This design was run with modified .lib files in place of the original ASAP7 PDK's. Gate delays, capacitances and power were changed (see the excerpt below), so these are not the results of the original ASAP7. The PDK's .lef, .gds and wire RC files are unchanged.

[config.mk]
export PLATFORM = asap7
export DESIGN_NAME = scale_down_nx_2ppc
export DESIGN_NICKNAME = d
export VERILOG_FILES = /design/src/rtl/scale_down_nx_2ppc.sv
export SDC_FILE = /design/constraint.sdc
export NUM_CORES = 1
export LEC_CHECK = 0
export BUFFER_PORTS_ARGS = -buffer_cell BUFx2_ASAP7_75t_R
export CAP_MARGIN = 10
export CORE_ASPECT_RATIO = 0.6
export CORE_UTILIZATION = 40
export CORNER = TC
export CTS_CLUSTER_SIZE = 20
export DETAILED_ROUTE_END_ITERATION = 6
export GPL_ROUTABILITY_DRIVEN = 0
export PLACE_DENSITY = 0.66
export SETUP_SLACK_MARGIN = 5.0
export SYNTH_ARGS = -nofsm -noshare
export SYNTH_HDL_FRONTEND = slang
export SYNTH_SLANG_ARGS = --single-unit
export TC_NLDM_LIB_FILES = /design/modified/asap7sc7p5t_AO_RVT_TT_nldm_211120.lib /design/modified/asap7sc7p5t_INVBUF_RVT_TT_nldm_220122.lib /design/modified/asap7sc7p5t_OA_RVT_TT_nldm_211120.lib /design/modified/asap7sc7p5t_SIMPLE_RVT_TT_nldm_211120.lib /design/modified/asap7sc7p5t_SEQ_RVT_TT_nldm_220123.lib
export TNS_END_PERCENT = 20
[constraint.sdc]
# times in ps, capacitances in fF
create_clock -name clk -period 170 [get_ports clk]
set_input_delay 17 -clock clk [delete_from_list [all_inputs] [get_ports clk]]
set_output_delay 17 -clock clk [all_outputs]
set_load 10 [all_outputs]
[src/rtl/scale_down_nx_2ppc.sv]
// scale_down_nx_2ppc
// Purpose: 2-pixel-per-clock RGB downscaler for the camera path. It keeps one
// input row in SCALE and turns every SCALE input pixels into one output pixel.
// Each output pixel is either the first pixel of its group (MODE=0) or the
// round-half-up average of the group (MODE=1). Two output pixels are packed
// into one output beat, and the output beat coordinates are produced with it.
// The position of a pixel inside a word is taken only from in_x. Gaps in
// in_valid and lines that end early therefore do not upset the phase.
// Ports:
//   clk, rst_n          pixel clock, synchronous active-low reset
//   in_x, in_y          input beat index within the line, input line index
//   in_red/green/blue   two pixels per beat; the low half is the even pixel
//   in_valid            beat qualifier; it may drop on any cycle
//   out_x, out_y        output beat index within the line, output line index
//   out_red/green/blue  two output pixels; the low half is the earlier pixel
//   out_valid           one-cycle strobe for each finished output beat
module scale_down_nx_2ppc #(
  parameter int P_DEPTH        = 8,
  parameter int IN_FRAME_WIDTH = 1080,
  parameter int SCALE          = 2,
  parameter int MODE           = 0
) (
  input  logic                 clk,
  input  logic                 rst_n,
  input  logic [10:0]          in_x,
  input  logic [10:0]          in_y,
  input  logic [2*P_DEPTH-1:0] in_red,
  input  logic [2*P_DEPTH-1:0] in_green,
  input  logic [2*P_DEPTH-1:0] in_blue,
  input  logic                 in_valid,
  output logic [10:0]          out_x,
  output logic [10:0]          out_y,
  output logic [2*P_DEPTH-1:0] out_red,
  output logic [2*P_DEPTH-1:0] out_green,
  output logic [2*P_DEPTH-1:0] out_blue,
  output logic                 out_valid
);

  localparam int SH = (SCALE == 4) ? 2 : 1;   // log2(SCALE)
  localparam int AW = P_DEPTH + 2;            // large enough for a four-pixel sum
  localparam int PW = 2 * P_DEPTH;

  generate
    if (SCALE != 2 && SCALE != 4) begin : g_bad_scale
      $error("scale_down_nx_2ppc: SCALE must be 2 or 4");
    end
    if ((IN_FRAME_WIDTH % (2 * SCALE)) != 0) begin : g_bad_width
      $error("scale_down_nx_2ppc: IN_FRAME_WIDTH must be a multiple of 2*SCALE");
    end
  endgenerate

  // Adds the two pixels of one beat.
  function automatic logic [AW-1:0] pair_sum(input logic [PW-1:0] beat);
    pair_sum = {2'b00, beat[P_DEPTH-1:0]} + {2'b00, beat[PW-1:P_DEPTH]};
  endfunction

  // Averages the two pixels of one beat, rounding half up.
  function automatic logic [P_DEPTH-1:0] avg2(input logic [PW-1:0] beat);
    logic [AW-1:0] t;
    t    = pair_sum(beat) + AW'(1);
    avg2 = t[P_DEPTH:1];
  endfunction

  // Averages a stored pixel pair and the current beat, rounding half up.
  function automatic logic [P_DEPTH-1:0] avg4(input logic [AW-1:0] acc,
                                              input logic [PW-1:0] beat);
    logic [AW-1:0] t;
    t    = acc + pair_sum(beat) + AW'(2);
    avg4 = t[P_DEPTH+1:2];
  endfunction

  logic [PW-1:0]      beat_s [3];
  logic [P_DEPTH-1:0] pix_s  [3];
  logic [P_DEPTH-1:0] lsb_r  [3];
  logic               lsb_vld_r;
  logic               keep_s;
  logic               slot_s;
  logic               pix_done_s;
  logic               word_done_s;

  assign beat_s[0] = in_red;
  assign beat_s[1] = in_green;
  assign beat_s[2] = in_blue;

  // Accept a beat only on kept rows. slot_s selects the half of the output word.
  always_comb begin
    keep_s      = 1'b0;
    slot_s      = in_x[SH-1];
    if (in_valid && (in_y[SH-1:0] == {SH{1'b0}})) begin
      keep_s = 1'b1;
    end else begin
      keep_s = 1'b0;
    end
    word_done_s = pix_done_s && slot_s && lsb_vld_r;
  end

  generate
    if (SCALE == 4) begin : g_s4
      logic even_vld_r;

      // Record whether the even beat of the current pair has been seen.
      // The odd beat finishes the pixel only when it has.
      always_ff @(posedge clk) begin
        if (!rst_n) begin
          even_vld_r <= 1'b0;
        end else if (keep_s) begin
          even_vld_r <= ~in_x[0];
        end else begin
          even_vld_r <= even_vld_r;
        end
      end

      assign pix_done_s = keep_s && in_x[0] && even_vld_r;

      if (MODE == 1) begin : g_avg
        logic [AW-1:0] acc_r [3];

        // Store the sum of the even beat's two pixels until the odd beat arrives.
        always_ff @(posedge clk) begin
          if (!rst_n) begin
            for (int c = 0; c < 3; c++) acc_r[c] <= {AW{1'b0}};
          end else if (keep_s && !in_x[0]) begin
            for (int c = 0; c < 3; c++) acc_r[c] <= pair_sum(beat_s[c]);
          end else begin
            for (int c = 0; c < 3; c++) acc_r[c] <= acc_r[c];
          end
        end

        // Average of the four pixels in the pair.
        always_comb begin
          for (int c = 0; c < 3; c++) pix_s[c] = {P_DEPTH{1'b0}};
          for (int c = 0; c < 3; c++) pix_s[c] = avg4(acc_r[c], beat_s[c]);
        end
      end else begin : g_nn
        logic [P_DEPTH-1:0] nn_r [3];

        // Store the low pixel of the even beat; it is the pixel sent out.
        always_ff @(posedge clk) begin
          if (!rst_n) begin
            for (int c = 0; c < 3; c++) nn_r[c] <= {P_DEPTH{1'b0}};
          end else if (keep_s && !in_x[0]) begin
            for (int c = 0; c < 3; c++) nn_r[c] <= beat_s[c][P_DEPTH-1:0];
          end else begin
            for (int c = 0; c < 3; c++) nn_r[c] <= nn_r[c];
          end
        end

        // Output the stored pixel.
        always_comb begin
          for (int c = 0; c < 3; c++) pix_s[c] = {P_DEPTH{1'b0}};
          for (int c = 0; c < 3; c++) pix_s[c] = nn_r[c];
        end
      end
    end else begin : g_s2
      assign pix_done_s = keep_s;

      // Each beat becomes one pixel: its low pixel, or the average of its two pixels.
      always_comb begin
        for (int c = 0; c < 3; c++) pix_s[c] = {P_DEPTH{1'b0}};
        for (int c = 0; c < 3; c++) begin
          if (MODE == 1) begin
            pix_s[c] = avg2(beat_s[c]);
          end else begin
            pix_s[c] = beat_s[c][P_DEPTH-1:0];
          end
        end
      end
    end

    if (MODE == 0) begin : g_nn_sink
      // Nearest neighbour never uses the odd pixel of a beat.
      logic unused_hi_s;
      assign unused_hi_s = ^{in_red[PW-1:P_DEPTH], in_green[PW-1:P_DEPTH],
                             in_blue[PW-1:P_DEPTH]};
    end
  endgenerate

  // Hold the slot-0 pixel until slot 1 completes the word. A beat with
  // in_x==0 clears any half-finished word left by a line that ended early.
  always_ff @(posedge clk) begin
    if (!rst_n) begin
      lsb_vld_r <= 1'b0;
      for (int c = 0; c < 3; c++) lsb_r[c] <= {P_DEPTH{1'b0}};
    end else if (pix_done_s && !slot_s) begin
      lsb_vld_r <= 1'b1;
      for (int c = 0; c < 3; c++) lsb_r[c] <= pix_s[c];
    end else if (word_done_s || (keep_s && (in_x == 11'd0))) begin
      lsb_vld_r <= 1'b0;
      for (int c = 0; c < 3; c++) lsb_r[c] <= lsb_r[c];
    end else begin
      lsb_vld_r <= lsb_vld_r;
      for (int c = 0; c < 3; c++) lsb_r[c] <= lsb_r[c];
    end
  end

  // Output register: pulse out_valid for a finished word; otherwise hold the data.
  always_ff @(posedge clk) begin
    if (!rst_n) begin
      out_valid <= 1'b0;
      out_x     <= 11'd0;
      out_y     <= 11'd0;
      out_red   <= {PW{1'b0}};
      out_green <= {PW{1'b0}};
      out_blue  <= {PW{1'b0}};
    end else if (word_done_s) begin
      out_valid <= 1'b1;
      out_x     <= in_x >> SH;
      out_y     <= in_y >> SH;
      out_red   <= {pix_s[0], lsb_r[0]};
      out_green <= {pix_s[1], lsb_r[1]};
      out_blue  <= {pix_s[2], lsb_r[2]};
    end else begin
      out_valid <= 1'b0;
      out_x     <= out_x;
      out_y     <= out_y;
      out_red   <= out_red;
      out_green <= out_green;
      out_blue  <= out_blue;
    end
  end

endmodule

[asap7_excerpts/config.mk]
# Excerpt of asap7/config.mk
# A value set with ?= is a default, which the design's own settings replace.
export DONT_USE_CELLS          = *x1p*_ASAP7* *xp*_ASAP7*
export DONT_USE_CELLS          += SDF* ICG*
export IO_PLACER_H             ?= M4
export IO_PLACER_V             ?= M5
export PLACE_DENSITY ?= 0.60
export MIN_ROUTING_LAYER       ?= M2
export MIN_CLK_ROUTING_LAYER   ?= M4
export MAX_ROUTING_LAYER       ?= M7
[asap7_excerpts/tech.lef]
# Excerpt of asap7/lef/asap7_tech_1x_201209.lef
LAYER M2
  TYPE ROUTING ;
  DIRECTION HORIZONTAL ;
  WIDTH 0.018 ;
  PITCH 0.045 0.036 ;
END M2
LAYER M3
  TYPE ROUTING ;
  DIRECTION VERTICAL ;
  PITCH 0.036 ;
  WIDTH 0.018 ;
END M3
LAYER M4
  TYPE ROUTING ;
  DIRECTION HORIZONTAL ;
  PITCH 0.048 ;
  WIDTH 0.024 ;
END M4
LAYER M5
  TYPE ROUTING ;
  DIRECTION VERTICAL ;
  PITCH 0.048 ;
  WIDTH 0.024 ;
END M5
LAYER M6
  TYPE ROUTING ;
  DIRECTION HORIZONTAL ;
  PITCH 0.064 ;
  WIDTH 0.032 ;
END M6
LAYER M7
  TYPE ROUTING ;
  DIRECTION VERTICAL ;
  PITCH 0.064 ;
  WIDTH 0.032 ;
  TYPE ROUTING ;
  DIRECTION VERTICAL ;
END M7
# Excerpt of asap7/lef/asap7sc7p5t_28_R_1x_220121a.lef
SITE asap7sc7p5t
  CLASS CORE ;
  SIZE 0.054 BY 0.270 ;
END asap7sc7p5t
[asap7_excerpts/setRC.tcl]
# Excerpt of asap7/setRC.tcl
# kohm/um and fF/um, for estimates until the routed wires are extracted.
set_layer_rc -layer M2 -resistance 4.62311E-02 -capacitance 1.84542E-01
set_layer_rc -layer M3 -resistance 3.63251E-02 -capacitance 1.53955E-01
set_layer_rc -layer M4 -resistance 2.03083E-02 -capacitance 1.89434E-01
set_layer_rc -layer M5 -resistance 1.93005E-02 -capacitance 1.71593E-01
set_layer_rc -layer M6 -resistance 1.18619E-02 -capacitance 1.76146E-01
set_layer_rc -layer M7 -resistance 1.25311E-02 -capacitance 1.47030E-01
set_wire_rc -signal -resistance 3.23151E-02 -capacitance 1.73323E-01
set_wire_rc -clock -resistance 5.13971E-02 -capacitance 1.44549E-01
[asap7_excerpts/modified/cells.lib]
/* modified .lib: these are not the original PDK's values */
/* An excerpt, not the whole library; the values are the modified ones that the flow read. Cells:
   for some kinds of gate, the type with the most instances after synthesis of run 1. Some cells of
   the worst setup path after layout of run 1 are included. Some of that path's arcs have their
   delay table, with only the index points near the path's slews and loads. Where several tables fit
   an arc's edges, the slowest sets its delay; tables that set no delay on this path are left out.
   Further tables are examples, with their first few index points only. All files have the units and
   conditions of the first. Everything else is left out. */
/* /design/modified/asap7sc7p5t_AO_RVT_TT_nldm_211120.lib (modified) */
library (asap7sc7p5t_AO_RVT_TT_nldm_211120) {
  delay_model : table_lookup;
  capacitive_load_unit (1,ff);
  leakage_power_unit : "1pW";
  time_unit : "1ps";
  voltage_unit : "1V";
  nom_voltage : 0.7;
  lu_table_template (delay_template_7x7_x1) {
    variable_1 : input_net_transition;
    variable_2 : total_output_net_capacitance;
  }
  cell (AO22x2_ASAP7_75t_R) {
    area : 0.1458;
    leakage_power () {
      value : 271.627;
    }
    pin (Y) {
      direction : output;
      function : "(A1 * A2) + (B1 * B2)";
      max_capacitance : 92.16;
      timing () {
        related_pin : "A1";
        timing_sense : positive_unate;
        timing_type : combinational;
        cell_rise (delay_template_7x7_x1) {
          index_1 ("5, 10");
          index_2 ("1.44, 2.88");
          values ( \
            "21.982, 25.7669", \
            "23.1608, 26.9424" \
          );
        }
      }
    }
    pin (A1) {
      direction : input;
      capacitance : 0.408155;
    }
    pin (A2) {
      direction : input;
      capacitance : 0.446942;
    }
    pin (B1) {
      direction : input;
      capacitance : 0.436887;
    }
    pin (B2) {
      direction : input;
      capacitance : 0.467913;
    }
  }
}
/* /design/modified/asap7sc7p5t_INVBUF_RVT_TT_nldm_220122.lib (modified) */
library (asap7sc7p5t_INVBUF_RVT_TT_nldm_211120) {
  lu_table_template (delay_template_7x7_x1) {
    variable_1 : input_net_transition;
    variable_2 : total_output_net_capacitance;
  }
  cell (BUFx2_ASAP7_75t_R) {
    area : 0.0729;
    leakage_power () {
      value : 200.546;
    }
    pin (Y) {
      direction : output;
      function : "A";
      max_capacitance : 92.16;
    }
    pin (A) {
      direction : input;
      capacitance : 0.614421;
    }
  }
  cell (BUFx6f_ASAP7_75t_R) {
    area : 0.1458;
    pin (Y) {
      direction : output;
      function : "A";
      max_capacitance : 184.32;
      timing () {
        related_pin : "A";
        timing_sense : positive_unate;
        timing_type : combinational;
        cell_fall (delay_template_7x7_x1) {
          index_1 ("20, 40");
          index_2 ("23.04, 46.08");
          values ( \
            "33.9522, 46.7578", \
            "40.2615, 53.0502" \
          );
        }
      }
    }
    pin (A) {
      direction : input;
      capacitance : 1.3833;
    }
  }
  cell (INVx1_ASAP7_75t_R) {
    area : 0.04374;
    leakage_power () {
      value : 72.1339;
    }
    pin (Y) {
      direction : output;
      function : "!A";
      max_capacitance : 46.08;
      timing () {
        related_pin : "A";
        timing_sense : negative_unate;
        timing_type : combinational;
        cell_rise (delay_template_7x7_x1) {
          index_1 ("5, 10");
          index_2 ("0.72, 1.44, 2.88");
          values ( \
            "4.48965, 6.39681, 10.1241", \
            "5.65458, 7.55034, 11.2534" \
          );
        }
      }
    }
    pin (A) {
      direction : input;
      capacitance : 0.588932;
    }
  }
}
/* /design/modified/asap7sc7p5t_OA_RVT_TT_nldm_211120.lib (modified) */
library (asap7sc7p5t_OA_RVT_TT_nldm_211120) {
  lu_table_template (delay_template_7x7_x1) {
    variable_1 : input_net_transition;
    variable_2 : total_output_net_capacitance;
  }
  power_lut_template (power_template_7x7_x1) {
    variable_1 : input_transition_time;
    variable_2 : total_output_net_capacitance;
  }
  cell (OA211x2_ASAP7_75t_R) {
    area : 0.11664;
    leakage_power () {
      value : 256.683;
    }
    pin (Y) {
      direction : output;
      function : "(A1 * B * C) + (A2 * B * C)";
      max_capacitance : 92.16;
      timing () {
        related_pin : "B";
        timing_sense : positive_unate;
        timing_type : combinational;
        when : "(A1 * A2 * C)";
        cell_fall (delay_template_7x7_x1) {
          index_1 ("5, 10, 20, 40");
          index_2 ("1.44, 2.88");
          values ( \
            "28.4229, 31.6703", \
            "29.8367, 33.1113", \
            "32.51, 35.7688", \
            "38.6595, 41.8752" \
          );
        }
      }
      internal_power () {
        related_pin : "C";
        when : "(!A1 * A2 * B)";
        rise_power (power_template_7x7_x1) {
          index_1 ("5, 10, 20");
          index_2 ("1.44, 2.88");
          values ( \
            "0.147785, 0.15264", \
            "0.146237, 0.151201", \
            "0.145135, 0.149718" \
          );
        }
      }
    }
    pin (A1) {
      direction : input;
      capacitance : 0.546663;
    }
    pin (A2) {
      direction : input;
      capacitance : 0.578937;
    }
    pin (B) {
      direction : input;
      capacitance : 0.441069;
    }
    pin (C) {
      direction : input;
      capacitance : 0.452988;
    }
  }
}
/* /design/modified/asap7sc7p5t_SIMPLE_RVT_TT_nldm_211120.lib (modified) */
library (asap7sc7p5t_SIMPLE_RVT_TT_nldm_211120) {
  lu_table_template (delay_template_7x7_x1) {
    variable_1 : input_net_transition;
    variable_2 : total_output_net_capacitance;
  }
  power_lut_template (power_template_7x7_x1) {
    variable_1 : input_transition_time;
    variable_2 : total_output_net_capacitance;
  }
  cell (AND2x2_ASAP7_75t_R) {
    area : 0.08748;
    leakage_power () {
      value : 188.73;
    }
    pin (Y) {
      direction : output;
      function : "(A * B)";
      max_capacitance : 92.16;
      timing () {
        related_pin : "A";
        timing_sense : positive_unate;
        timing_type : combinational;
        cell_rise (delay_template_7x7_x1) {
          index_1 ("5, 10, 20");
          index_2 ("1.44, 2.88, 5.76");
          values ( \
            "16.8746, 19.9862, 25.3924", \
            "17.9264, 21.0287, 26.4557", \
            "19.9312, 23.0281, 28.4413" \
          );
        }
      }
    }
    pin (A) {
      direction : input;
      capacitance : 0.560658;
    }
    pin (B) {
      direction : input;
      capacitance : 0.610534;
    }
  }
  cell (OR5x1_ASAP7_75t_R) {
    area : 0.11664;
    leakage_power () {
      value : 100.637;
    }
    pin (Y) {
      direction : output;
      function : "(A) + (B) + (C) + (D) + (E)";
      max_capacitance : 46.08;
      timing () {
        related_pin : "B";
        timing_sense : positive_unate;
        timing_type : combinational;
        cell_fall (delay_template_7x7_x1) {
          index_1 ("20, 40, 80, 160");
          index_2 ("0.72, 1.44");
          values ( \
            "38.2512, 42.2532", \
            "42.1135, 46.0598", \
            "48.9149, 53.0326", \
            "59.0484, 63.3193" \
          );
        }
      }
      internal_power () {
        related_pin : "E";
        rise_power (power_template_7x7_x1) {
          index_1 ("5, 10");
          index_2 ("0.72, 1.44, 2.88");
          values ( \
            "0.0720068, 0.074857, 0.077938", \
            "0.0706521, 0.0733868, 0.0764818" \
          );
        }
      }
    }
    pin (A) {
      direction : input;
      capacitance : 0.454662;
    }
    pin (B) {
      direction : input;
      capacitance : 0.413307;
    }
    pin (C) {
      direction : input;
      capacitance : 0.411845;
    }
    pin (D) {
      direction : input;
      capacitance : 0.4124;
    }
    pin (E) {
      direction : input;
      capacitance : 0.445231;
    }
  }
  cell (TIELOx1_ASAP7_75t_R) {
    area : 0.04374;
    leakage_power () {
      value : 1.47348;
    }
    pin (L) {
      direction : output;
      function : "0";
    }
  }
}
/* /design/modified/asap7sc7p5t_SEQ_RVT_TT_nldm_220123.lib (modified) */
library (asap7sc7p5t_SEQ_RVT_TT_nldm_220123) {
  lu_table_template (delay_template_7x7) {
    variable_1 : input_net_transition;
    variable_2 : total_output_net_capacitance;
  }
  power_lut_template (passive_power_template_7x1) {
    variable_1 : input_transition_time;
  }
  cell (DFFHQNx1_ASAP7_75t_R) {
    area : 0.2916;
    leakage_power () {
      value : 227.44;
    }
    pin (QN) {
      direction : output;
      function : "IQN";
      max_capacitance : 46.08;
      timing () {
        related_pin : "CLK";
        timing_sense : non_unate;
        timing_type : rising_edge;
        cell_fall (delay_template_7x7) {
          index_1 ("20, 40, 80");
          index_2 ("2.88, 5.76, 11.52");
          values ( \
            "39.0121, 46.5943, 59.1809", \
            "42.4451, 50.0285, 62.6244", \
            "47.1672, 54.7552, 67.3458" \
          );
        }
      }
    }
    pin (CLK) {
      direction : input;
      capacitance : 0.389284;
      internal_power () {
        when : "(!D * !QN)";
        fall_power (passive_power_template_7x1) {
          index_1 ("5, 10, 20");
          values ( \
            "0.286919, 0.285203, 0.282253" \
          );
        }
      }
    }
    pin (D) {
      direction : input;
      capacitance : 0.458234;
    }
    ff (IQN,IQNN) {
      clocked_on : "CLK";
      next_state : "!D";
    }
  }
}
(results with the modified .lib)
Cells and area after synthesis of run 1, for the excerpt's cell types

Instances and area:

| library cell    | count | area of all instances (µm²) |
|---|---|---|
| INVx1           | 95    | 4.155 |
| DFFHQNx1        | 94    | 27.410 |
| OA211x2         | 68    | 7.932 |
| OR5x1           | 68    | 7.932 |
| BUFx2           | 33    | 2.406 |
| AND2x2          | 25    | 2.187 |
| AO22x2          | 24    | 3.499 |
| BUFx6f          | 4     | 0.583 |
| TIELOx1         | 1     | 0.044 |
| other types (9) | 22    | 2.581 |
| total           | 434   | 58.728 |

Worst setup path after layout of run 1, arc by arc

With extracted wires. A load is pins plus wire; the timer also models wire resistance, so a delay can differ from the table's value at that load.

Kind: register to register
Launch clock arrival: 65.5 ps

Arc by arc:

| library cell | timing arc | transitions  | wire delay to the input (ps) | input slew (ps) | load (fF) | arc delay (ps) |
|---|---|---|---|---|---|---|
| DFFHQNx1     | CLK -> QN  | rise -> fall | 0.0                          | 25.1            | 3.02      | 40.2 |
| BUFx6f       | A -> Y     | fall -> fall | 0.1                          | 22.1            | 25.28     | 27.2 |
| OR5x1        | B -> Y     | fall -> fall | 18.6                         | 66.8            | 0.60      | 46.0 |
| OA211x2      | B -> Y     | fall -> fall | 0.0                          | 13.8            | 0.53      | 28.8 |

Data arrival time: 226.4 ps
Required time: 230.7 ps
Slack: 4.3 ps

(results with the modified .lib)
==> results of run 1 <==
-- synthesized netlist by cell type --
master     n
AND2x2    25
AND4x2     2
AO21x1     1
AO22x2    24
AOI21x1    1
BUFx12f    3
BUFx2     33
BUFx3      8
BUFx4f     3
BUFx6f     4
DFFHQNx1  94
INVx1     95
INVx2      1
INVx3      2
OA211x2   68
OR3x2      1
OR5x1     68
TIELOx1    1
-- flip-flops by register name, summed over array words and instances (netlist names) --
| register | cells |
|---|---|
| lsb_vld_r | 1 |
| out_x | 10 |
| lsb_r | 24 |
| out_y | 10 |
| out_blue | 16 |
| out_red | 16 |
| out_valid | 1 |
| out_green | 16 |
-- metal layers --
metal / global-route usage / up-vias / routed length [µm]
M1: - / 1877 / -
M2: 0.202 / 2510 / 564
M3: 0.148 / 317 / 583
M4: 0.0342 / 68 / 159
M5: 0.0263 / 0 / 59
M6: 0 / 0 / 0
M7: 0 / - / 0
-- layout by cell type (no fill, tap or decap) --
cell type and count:
OR3x2 1, AOI21x1 1, OR5x1 68, INVx4 1, OA211x2 68, TIELOx1 2, AND4x2 2, INVx2 1
BUFx6f 11, BUFx2 177, INVx3 6, INVx1 95, BUFx4f 1, AO21x1 1, BUFx3 16, BUFx4 9
AND2x2 25, AO22x2 24, DFFHQNx1 94
-- kinds of logic (layout without fill, tap and decap cells) --
kind of cell	Yosys count	after routing	share of synthesized area
buffers and inverters	149	317	0.156
AND/OR/NAND/NOR	96	96	0.178
AO/OA/AOI/OAI	94	94	0.198
flip-flops	94	94	0.467
other	1	2	0.000745
-- final timing paths --
kind	endpoint	slack, ps	cells past startpoint
max	out_y[9]	4	3
min reg2reg	out_x[5]	50	2
min	lsb_vld_r	5	4
max reg2reg	out_y[9]	4	3
-- area by class of cell --
cell class	count	share of cell area
clock buffer	10	0.0141
inverter	98	0.0595
timing repair buffer	204	0.217
multi-input combinational	190	0.302
clock inverter	5	0.00518
sequential	94	0.374
tie	2	0.00119
tap	68	0.0271
-- power by group through the flow --
stage / Clock [µW] / Combinational, µW / Sequential [µW]
finish: 287 / 140 / 337
global route: 308 / 147 / 337
CTS: 290 / 139 / 337
detailed placement: 0 / 116 / 351
global placement: 0 / 115 / 351
floorplan: 0 / 87.2 / 351
-- worst register-to-register path, delay by kind of cell, from the launching register on --
kind,cells,stage delay [ps]
buffers and inverters,1,27
DFF,1,40
and+or+nand+nor,1,65
AOI/OAI and AO/OA,1,29
-- metrics by stage --
step | util | power (µW) | cell area [µm²] | hold slack [ps] | worst slack, ps
after global placement | 0.464 | 466 | 66.5 | 44.2 | 1.24
after detailed placement | 0.464 | 467 | 66.5 | 44.5 | 0.456
final | 0.511 | 764 | 73.2 | 5.17 | 4.28
after floorplan | - | 438 | 58.8 | 26.8 | 8.20
after global routing | 0.511 | 792 | 73.2 | 3.05 | 2.92
after CTS | 0.510 | 767 | 73.1 | 3.67 | 6.86
-- what timing repair did --
item / CTS / global route
endpoints found under the hold margin: 69 / 0
gates resized for setup: 0 / 11
hold buffers: 71 / 0
setup buffers: 0 / 0
setup endpoints to repair: 0 / 56
==> summary.txt, run 1 <==
Outcome
  – Outcome: finished, final reports clean

STA
  – Setup_tns: 0 ps
  – Tcrit/Tclk final: 0.975
  – Slew Limit Fails: 0
  – Fmax: 6030 MHz
  – Clock skew: 4.57 ps
  – Final min period: 166 ps
  – Final Hold Fails: 0
  – Slew headroom: 0.747
  – Worst-margin pin slew: 81.0 ps
  – Setup violators final: 0
  – RSZ-0062 raised after global routing: true

Critical path
  – CP top delay family: simple AND/OR/NAND/NOR gates
  – Worst path max stage delay: 46 ps
  – Max FO, Critical Path: 40
  – Crit end category: register
  – CP Buf/Inv Count: 1
  – CP Class: reg -> reg
  – Crit path DAT: 226 ps
  – Startpoint Class: register
  – Cell-by-cell listing of the critical path: BUFx6f, OR5x1, OA211x2
  – Worst Setup SP: lsb_vld_r
  – WP data required: 231 ps
  – Worst reg2reg path startpoint: lsb_vld_r
  – CP max stage cell: OR5x1

Logic synthesis
  – Mapped Cells: 434
  – Post-synthesis cell area: 58.7 µm²
  – Yosys top cell area share: 0.467
  – Synth unique cells: 18
  – Warnings from Yosys: 1
  – Largest cells by area after synthesis: DFFHQNx1 (47%), OA211x2 (14%), OR5x1 (14%)
  – Syn_area_per_cell: 0.135 µm²
  – Leading area contributor after synthesis: DFFHQNx1
  – Seq/Total Area, Yosys: 0.467
  – Seq cells post-synth: 94

Pwr
  – Leak: 0.0961 µW
  – Switching Power: 293 µW
  – Switching portion of total power: 0.384
  – Peak VDD IR: 0.00387 V
  – Pwr dens: 10400 nW/µm²
  – Clock network power share: 0.376
  – Gate power share: 0.183
  – Sequential share of power: 0.441
  – Int Power: 471 µW

Drt
  – Detailed Routing Iterations Pass 1: 4
  – WL/cell: 2.04 µm
  – Post-route ant nets: 0
  – Final WL: 1370 µm
  – Drt via density: 7.11
  – DRC: 0
  – DR vias: 4772
  – DR iter-0 viols: 113

CTS
  – # clock sinks: 94
  – H-tree Lvls: 3
  – Skew-Pair Late Insertion Delay: 65 ps
  – Worst-path clk slew: 25 ps
  – Clk buf depth: 2
  – CTS tree: built
  – TritonCTS buffer count: 9
  – CTS root buffer: BUFx4

Placement
  – Dpl cells: 585
  – Port Buffers: 117
  – DP HPWL: 897 µm

Floorplan
  – Top Ports: 144
  – Starting Density: 0.410
  – # rows: 34
  – Core Area: 143 µm²
  – Width of the die: 17.6 µm
  – Chip height: 11.4 µm
  – Die Area: 201 µm²

Layout
  – Nets: 672
  – Area of the multi-input gates: 22.1 µm²
  – Fillers: 748
  – Layout cell share with drive strength beyond 1: 0.567
  – Non-Filler Instances: 671
  – # diodes: 0
  – Register area: 27.4 µm²
  – Area Growth Syn to Fin: 24.7%

Global routing
  – Total Routing Usage GR: 0.0834
  – Total gr overflow: 0
  – First-pass GRT wire length: 2150 µm
  – Largest net degree at the start of global routing: 56
  – Vias in the first global route: 4466

Hold path
  – Hold Startpoint: in_valid
  – Hold Path Class: in -> reg

Job
  – Number of maximum-capacitance violations: 0
No activity file was read; power rests on OpenSTA's default activity.
==> run 2, diff against run 1 <==
--- a/config.mk
+++ b/config.mk
@@ -14,7 +14,7 @@
 export DETAILED_ROUTE_END_ITERATION = 6
 export GPL_ROUTABILITY_DRIVEN = 0
 export PLACE_DENSITY = 0.66
-export SETUP_SLACK_MARGIN = 5.0
+export SETUP_SLACK_MARGIN = 50.0
 export SYNTH_ARGS = -nofsm -noshare
 export SYNTH_HDL_FRONTEND = slang
 export SYNTH_SLANG_ARGS = --single-unit
(results with the modified .lib)
==> run 2 against run 1 <==
Global-route usage rose by 0.30 points; final cell count rose by 1.2%; die area did not move; clock skew fell by 0.41 ps; maximum frequency rose by 1.3%; utilization rose by 2.8 points; flip-flop and latch count did not move; sequential share of layout area fell by 1.9 points; first-iteration DRC count rose by 8.8%; via count rose by 3.8%; non-clock buffer count rose by 7; register-to-register slack improved by 2 ps.
==> summary.txt, run 2 (same netlist as run 1, synthesis figures left out) <==
Outcome
  – Outcome: finished, final reports clean

Global routing
  – Total Routing Usage GR: 0.0863
  – Largest net degree at the start of global routing: 54
  – Total gr overflow: 0
  – Vias in the first global route: 4713
  – First-pass GRT wire length: 2220 µm

Critical path
  – CP max stage cell: DFFHQNx1
  – Worst Setup SP: lsb_vld_r
  – Reg2reg end: out_x[2]
  – R2R Setup Slk: 6 ps
  – Crit end category: register
  – Worst setup path endpoint: out_x[2]
  – Startpoint Class: register
  – CP Class: reg -> reg
  – Worst path depth: 4
  – Cell-by-cell listing of the critical path: INVx1, AND4x2, BUFx6f, OA211x2
  – Worst reg2reg path startpoint: lsb_vld_r
  – CP top delay family: flip-flops
  – Max FO, Critical Path: 23
  – Reg2reg path depth: 4
  – WP data required: 225 ps
  – Worst path max stage delay: 41 ps
  – Crit path DAT: 219 ps
  – CP Buf/Inv Count: 2

Pwr
  – Clock network power share: 0.413
  – Switching portion of total power: 0.356
  – Sequential share of power: 0.410
  – Pwr dens: 10700 nW/µm²
  – Leak: 0.115 µW
  – Peak VDD IR: 0.00535 V
  – Switching Power: 293 µW
  – Gate power share: 0.177
  – Int Power: 530 µW

CTS
  – # clock sinks: 94
  – CTS root buffer: BUFx4
  – H-tree Lvls: 3
  – Skew-Pair Late Insertion Delay: 64 ps
  – Worst-path clk slew: 25 ps
  – CTS tree: built
  – TritonCTS buffer count: 9
  – Clk buf depth: 2

Drt
  – DR iter-0 viols: 123
  – M4 wire length: 182 µm
  – DR WL M3: 638 µm
  – Final WL: 1430 µm
  – DR vias: 4955
  – Post-route ant nets: 0
  – WL/cell: 2.11 µm
  – M2 Routed Length: 561 µm
  – DRC: 0
  – Drt via density: 7.30
  – Detailed Routing Iterations Pass 1: 3

STA
  – Worst-margin pin slew: 76.1 ps
  – Final min period: 164 ps
  – Fmax: 6110 MHz
  – Slew Limit Fails: 0
  – Tcrit/Tclk final: 0.962
  – RSZ-0062 raised after global routing: true
  – Clock skew: 4.15 ps
  – Slew headroom: 0.762
  – Final Hold Fails: 0
  – Setup violators final: 0
  – Setup_tns: 0 ps

Floorplan
  – Chip height: 11.4 µm
  – Core Area: 143 µm²
  – Top Ports: 144
  – # rows: 34
  – Starting Density: 0.410
  – Width of the die: 17.6 µm
  – Die Area: 201 µm²

Hold path
  – Hold Path Class: in -> reg
  – Hold Path Stages: 4

Job
  – Number of maximum-capacitance violations: 0

Layout
  – Largest register FFs: 24
  – Layout cell share with drive strength beyond 1: 0.615
  – Most common cell after layout, fill and taps aside: BUFx2
  – Area Growth Syn to Fin: 31.6%
  – # diodes: 0
  – Nets: 679
  – Reg with most FFs: lsb_r
  – Most frequent cells in the layout: BUFx2 (121), DFFHQNx1 (94), INVx1 (69)
  – Final instance area: 77.3 µm²

Placement
  – DP HPWL: 899 µm
  – Placement Cell Area: 66.6 µm²
  – Port Buffers: 117
run 2: cell types whose count changed in the layout (fill, tap and decap cells not counted):
cell | previous run | this run
BUFx6f | 11 | 40
BUFx2 | 177 | 121
INVx4 | 1 | 0
BUFx5 | 0 | 1
INVx1 | 95 | 69
BUFx3 | 16 | 49
INVx2 | 1 | 28
INVx3 | 6 | 4
BUFx24 | 0 | 1
BUFx4f | 1 | 3
run 2: worst min path at each step:
stage | startpoint | endpoint
floorplan | in_red[0] | lsb_r[0][0]
global placement | in_red[5] | lsb_r[0][5]
detailed placement | in_red[2] | lsb_r[0][2]
CTS | in_valid | lsb_vld_r
global route | in_valid | lsb_vld_r
finish | in_valid | lsb_vld_r
run 2: layout make-up:
cell class	count	area, µm²
tap	68	1.98
inverter	98	4.75
fill	725	66.0
clock inverter	3	0.190
timing repair buffer	211	19.1
multi-input combinational	190	22.1
sequential	94	27.4
clock buffer	13	1.71
tie	2	0.0875
run 2: worst reg2reg max path, stage by stage, from the launching register on:
cell and delay, ps:
DFFHQNx1 41, INVx1 9, AND4x2 39, BUFx6f 31, OA211x2 34
run 2: through the flow:
| stage | utilization | hold slack (ps) | power, µW | std cells | setup slack [ps] |
|---|---|---|---|---|---|
| after floorplan | - | 26.8 | 438 | 435 | 8.20 |
| after global placement | 0.465 | 44.6 | 466 | 585 | 4.87 |
| after detailed placement | 0.465 | 44.8 | 468 | 585 | 2.22 |
| after CTS | 0.539 | 3.22 | 828 | 679 | 11.3 |
| after global routing | 0.539 | 2.47 | 853 | 679 | 4.55 |
| final | 0.539 | 4.26 | 823 | 679 | 6.44 |
run 2: repair_timing:
item                                    4_1_cts  5_1_grt
endpoints found under the setup margin      138      139
hold buffers                                 72        0
gates resized for setup                     146        4
endpoints found under the hold margin        67        0
cloned                                        0        0
setup buffers                                 6        0
run 2: per-layer routing:
layer	vias up	global-route usage	share of wire
M7	-	0	0
M6	0	0	0
M5	0	0.0231	0.033
M4	67	0.0358	0.13
M3	392	0.161	0.45
M2	2604	0.203	0.39
M1	1892	-	-
run 2: power by group through the flow:
stage               Clock (µW)  Sequential (µW)  Combinational, µW
CTS                        346              338                145
global placement             0              351                115
finish                     340              338                146
detailed placement           0              351                117
global route               363              338                152
floorplan                    0              351               87.2
==> run 3, diff against run 2 <==
--- a/config.mk
+++ b/config.mk
@@ -10,6 +10,7 @@
 export CORE_ASPECT_RATIO = 0.6
 export CORE_UTILIZATION = 40
 export CORNER = TC
+export CTS_BUF_LIST = BUFx16f_ASAP7_75t_R
 export CTS_CLUSTER_SIZE = 20
 export DETAILED_ROUTE_END_ITERATION = 6
 export GPL_ROUTABILITY_DRIVEN = 0
(results with the modified .lib)
==> run 3 against run 2 <==
Wire length decreased by 4.9%; clock-buffer cell count decreased by 3; critical endpoint unchanged; clock power increased by 62%; critical path depth unchanged; highest routed layer unchanged; via count decreased by 4.7%; die area unchanged.
==> summary.txt, run 3 (same netlist as run 1, synthesis figures left out) <==
Floorplan
  – Chip height: 11.4 µm
  – Width of the die: 17.6 µm
  – Die Area: 201 µm²
  – Core Area: 143 µm²
  – # rows: 34
  – Top Ports: 144
  – Starting Density: 0.410

Global routing
  – Largest net degree at the start of global routing: 54
  – Total gr overflow: 0
  – Vias in the first global route: 4374
  – First-pass GRT wire length: 2100 µm
  – Total Routing Usage GR: 0.0822

Drt
  – DR iter-0 viols: 170
  – WL/cell: 2.17 µm
  – Post-route ant nets: 0
  – Final WL: 1360 µm
  – DR vias: 4722
  – Detailed Routing Iterations Pass 1: 4
  – DRC: 0
  – Drt via density: 7.54

Pwr
  – Peak VDD IR: 0.00644 V
  – Total Power: 1020 µW
  – Pwr dens: 14100 nW/µm²
  – Leak: 0.0967 µW

STA
  – Final WS setup: 9.78 ps
  – Tcrit/Tclk final: 0.942
  – Final min period: 160 ps
  – Fmax: 6240 MHz
  – Hold slack: 6.72 ps
  – Slew headroom: 0.756
  – Worst-margin pin slew: 78.1 ps
  – Slew Limit Fails: 0
  – Setup violators final: 0
  – RSZ-0062 raised after global routing: true
  – Final Hold Fails: 0
  – Clock skew: 2.96 ps
  – Setup_tns: 0 ps

Hold path
  – Worst hold endpoint: lsb_vld_r
  – Hold Path Stages: 3
  – Hold Startpoint: in_valid
  – Hold Path Class: in -> reg

CTS
  – Post-CTS Setup Bufs: 0
  – # clock sinks: 94
  – CTS tree: built
  – Skew-Pair Late Insertion Delay: 49 ps
  – TritonCTS buffer count: 9
  – CTS root buffer: BUFx16f
  – Worst-path clk slew: 11 ps
  – H-tree Lvls: 3
  – Clk buf depth: 2

Placement
  – Place WS: 2.22 ps
  – Port Buffers: 117
  – DP HPWL: 899 µm

Critical path
  – Crit end category: register
  – Worst reg2reg path startpoint: lsb_vld_r
  – Crit path DAT: 199 ps
  – Worst path max stage delay: 39 ps
  – Max FO, Critical Path: 23
  – Reg2reg path depth: 4
  – R2R Setup Slk: 10 ps
  – Startpoint Class: register
  – Cell-by-cell listing of the critical path: INVx1, AND4x2, BUFx6f, OA211x2
  – WP data required: 209 ps
  – CP max stage cell: AND4x2
  – CP Class: reg -> reg
  – Reg2reg end: out_x[2]

Layout
  – Most common cell after layout, fill and taps aside: BUFx2
  – Area Growth Syn to Fin: 22.6%
  – Nets: 626
  – Most frequent cells in the layout: BUFx2 (142), INVx1 (97), DFFHQNx1 (94)
  – Reg with most FFs: lsb_r
  – Layout cell share with drive strength beyond 1: 0.529
  – # diodes: 0
  – Largest register FFs: 24
  – Post-layout util: 0.503

Outcome
  – Outcome: finished, final reports clean

Job
  – Number of maximum-capacitance violations: 0
==> run 3: how the worst max path moves through the flow <==
stage	slack (ps)	end	cells past startpoint	from
after floorplan	8	out_green[10]	5	lsb_vld_r
after global placement	5	lsb_r[0][21]	4	in_x[0]
after detailed placement	2	out_x[6]	5	in_y[0]
after CTS	14	out_x[6]	4	lsb_vld_r
after global routing	7	out_green[9]	4	lsb_vld_r
final	10	out_x[2]	4	lsb_vld_r
==> run 3: power by group <==
group | switching, µW | total [µW] | internal, µW
Sequential | 3.29 | 343 | 340
Clock | 245 | 550 | 305
Combinational | 85.9 | 125 | 39.2
==> run 3: worst max-delay path, delay by kind of cell (launching register included) <==
family | cells | cell delay [ps]
and+or+nand+nor | 1 | 39
buffers and inverters | 2 | 38
AOI/OAI and AO/OA | 1 | 27
DFF | 1 | 37
==> run 3: per-stage QoR <==
stage          std cells  area, µm²
2_1_floorplan        435       58.8
3_3_place_gp         585       66.6
3_5_place_dp         585       66.6
4_1_cts              626       72.0
5_1_grt              626       72.0
6_report             626       72.0
==> run 3: routing by layer <==
layer	vias to the layer above	wire (µm)	GRT usage
M3	393	577	0.145
M6	0	0	0
M2	2475	546	0.200
M4	68	184	0.0356
M5	0	51	0.0237
M7	-	0	0
M1	1786	-	-
==> run 3: what timing repair did <==
action                                  4_1_cts  5_1_grt
endpoints found under the hold margin        25        0
gates resized for setup                       2        0
hold buffers                                 25        0
endpoints found under the setup margin      138      141
==> run 3: final cells by class <==
type	instances	area (µm²)
clock buffers	10	3.21
clock inverters	6	0.350
fillers	767	71.2
inverters	98	4.36
multi-input cells	190	22.1
flip-flops and latches	94	27.4
well taps	68	1.98
tie cells	2	0.0875
repair buffers	158	12.5
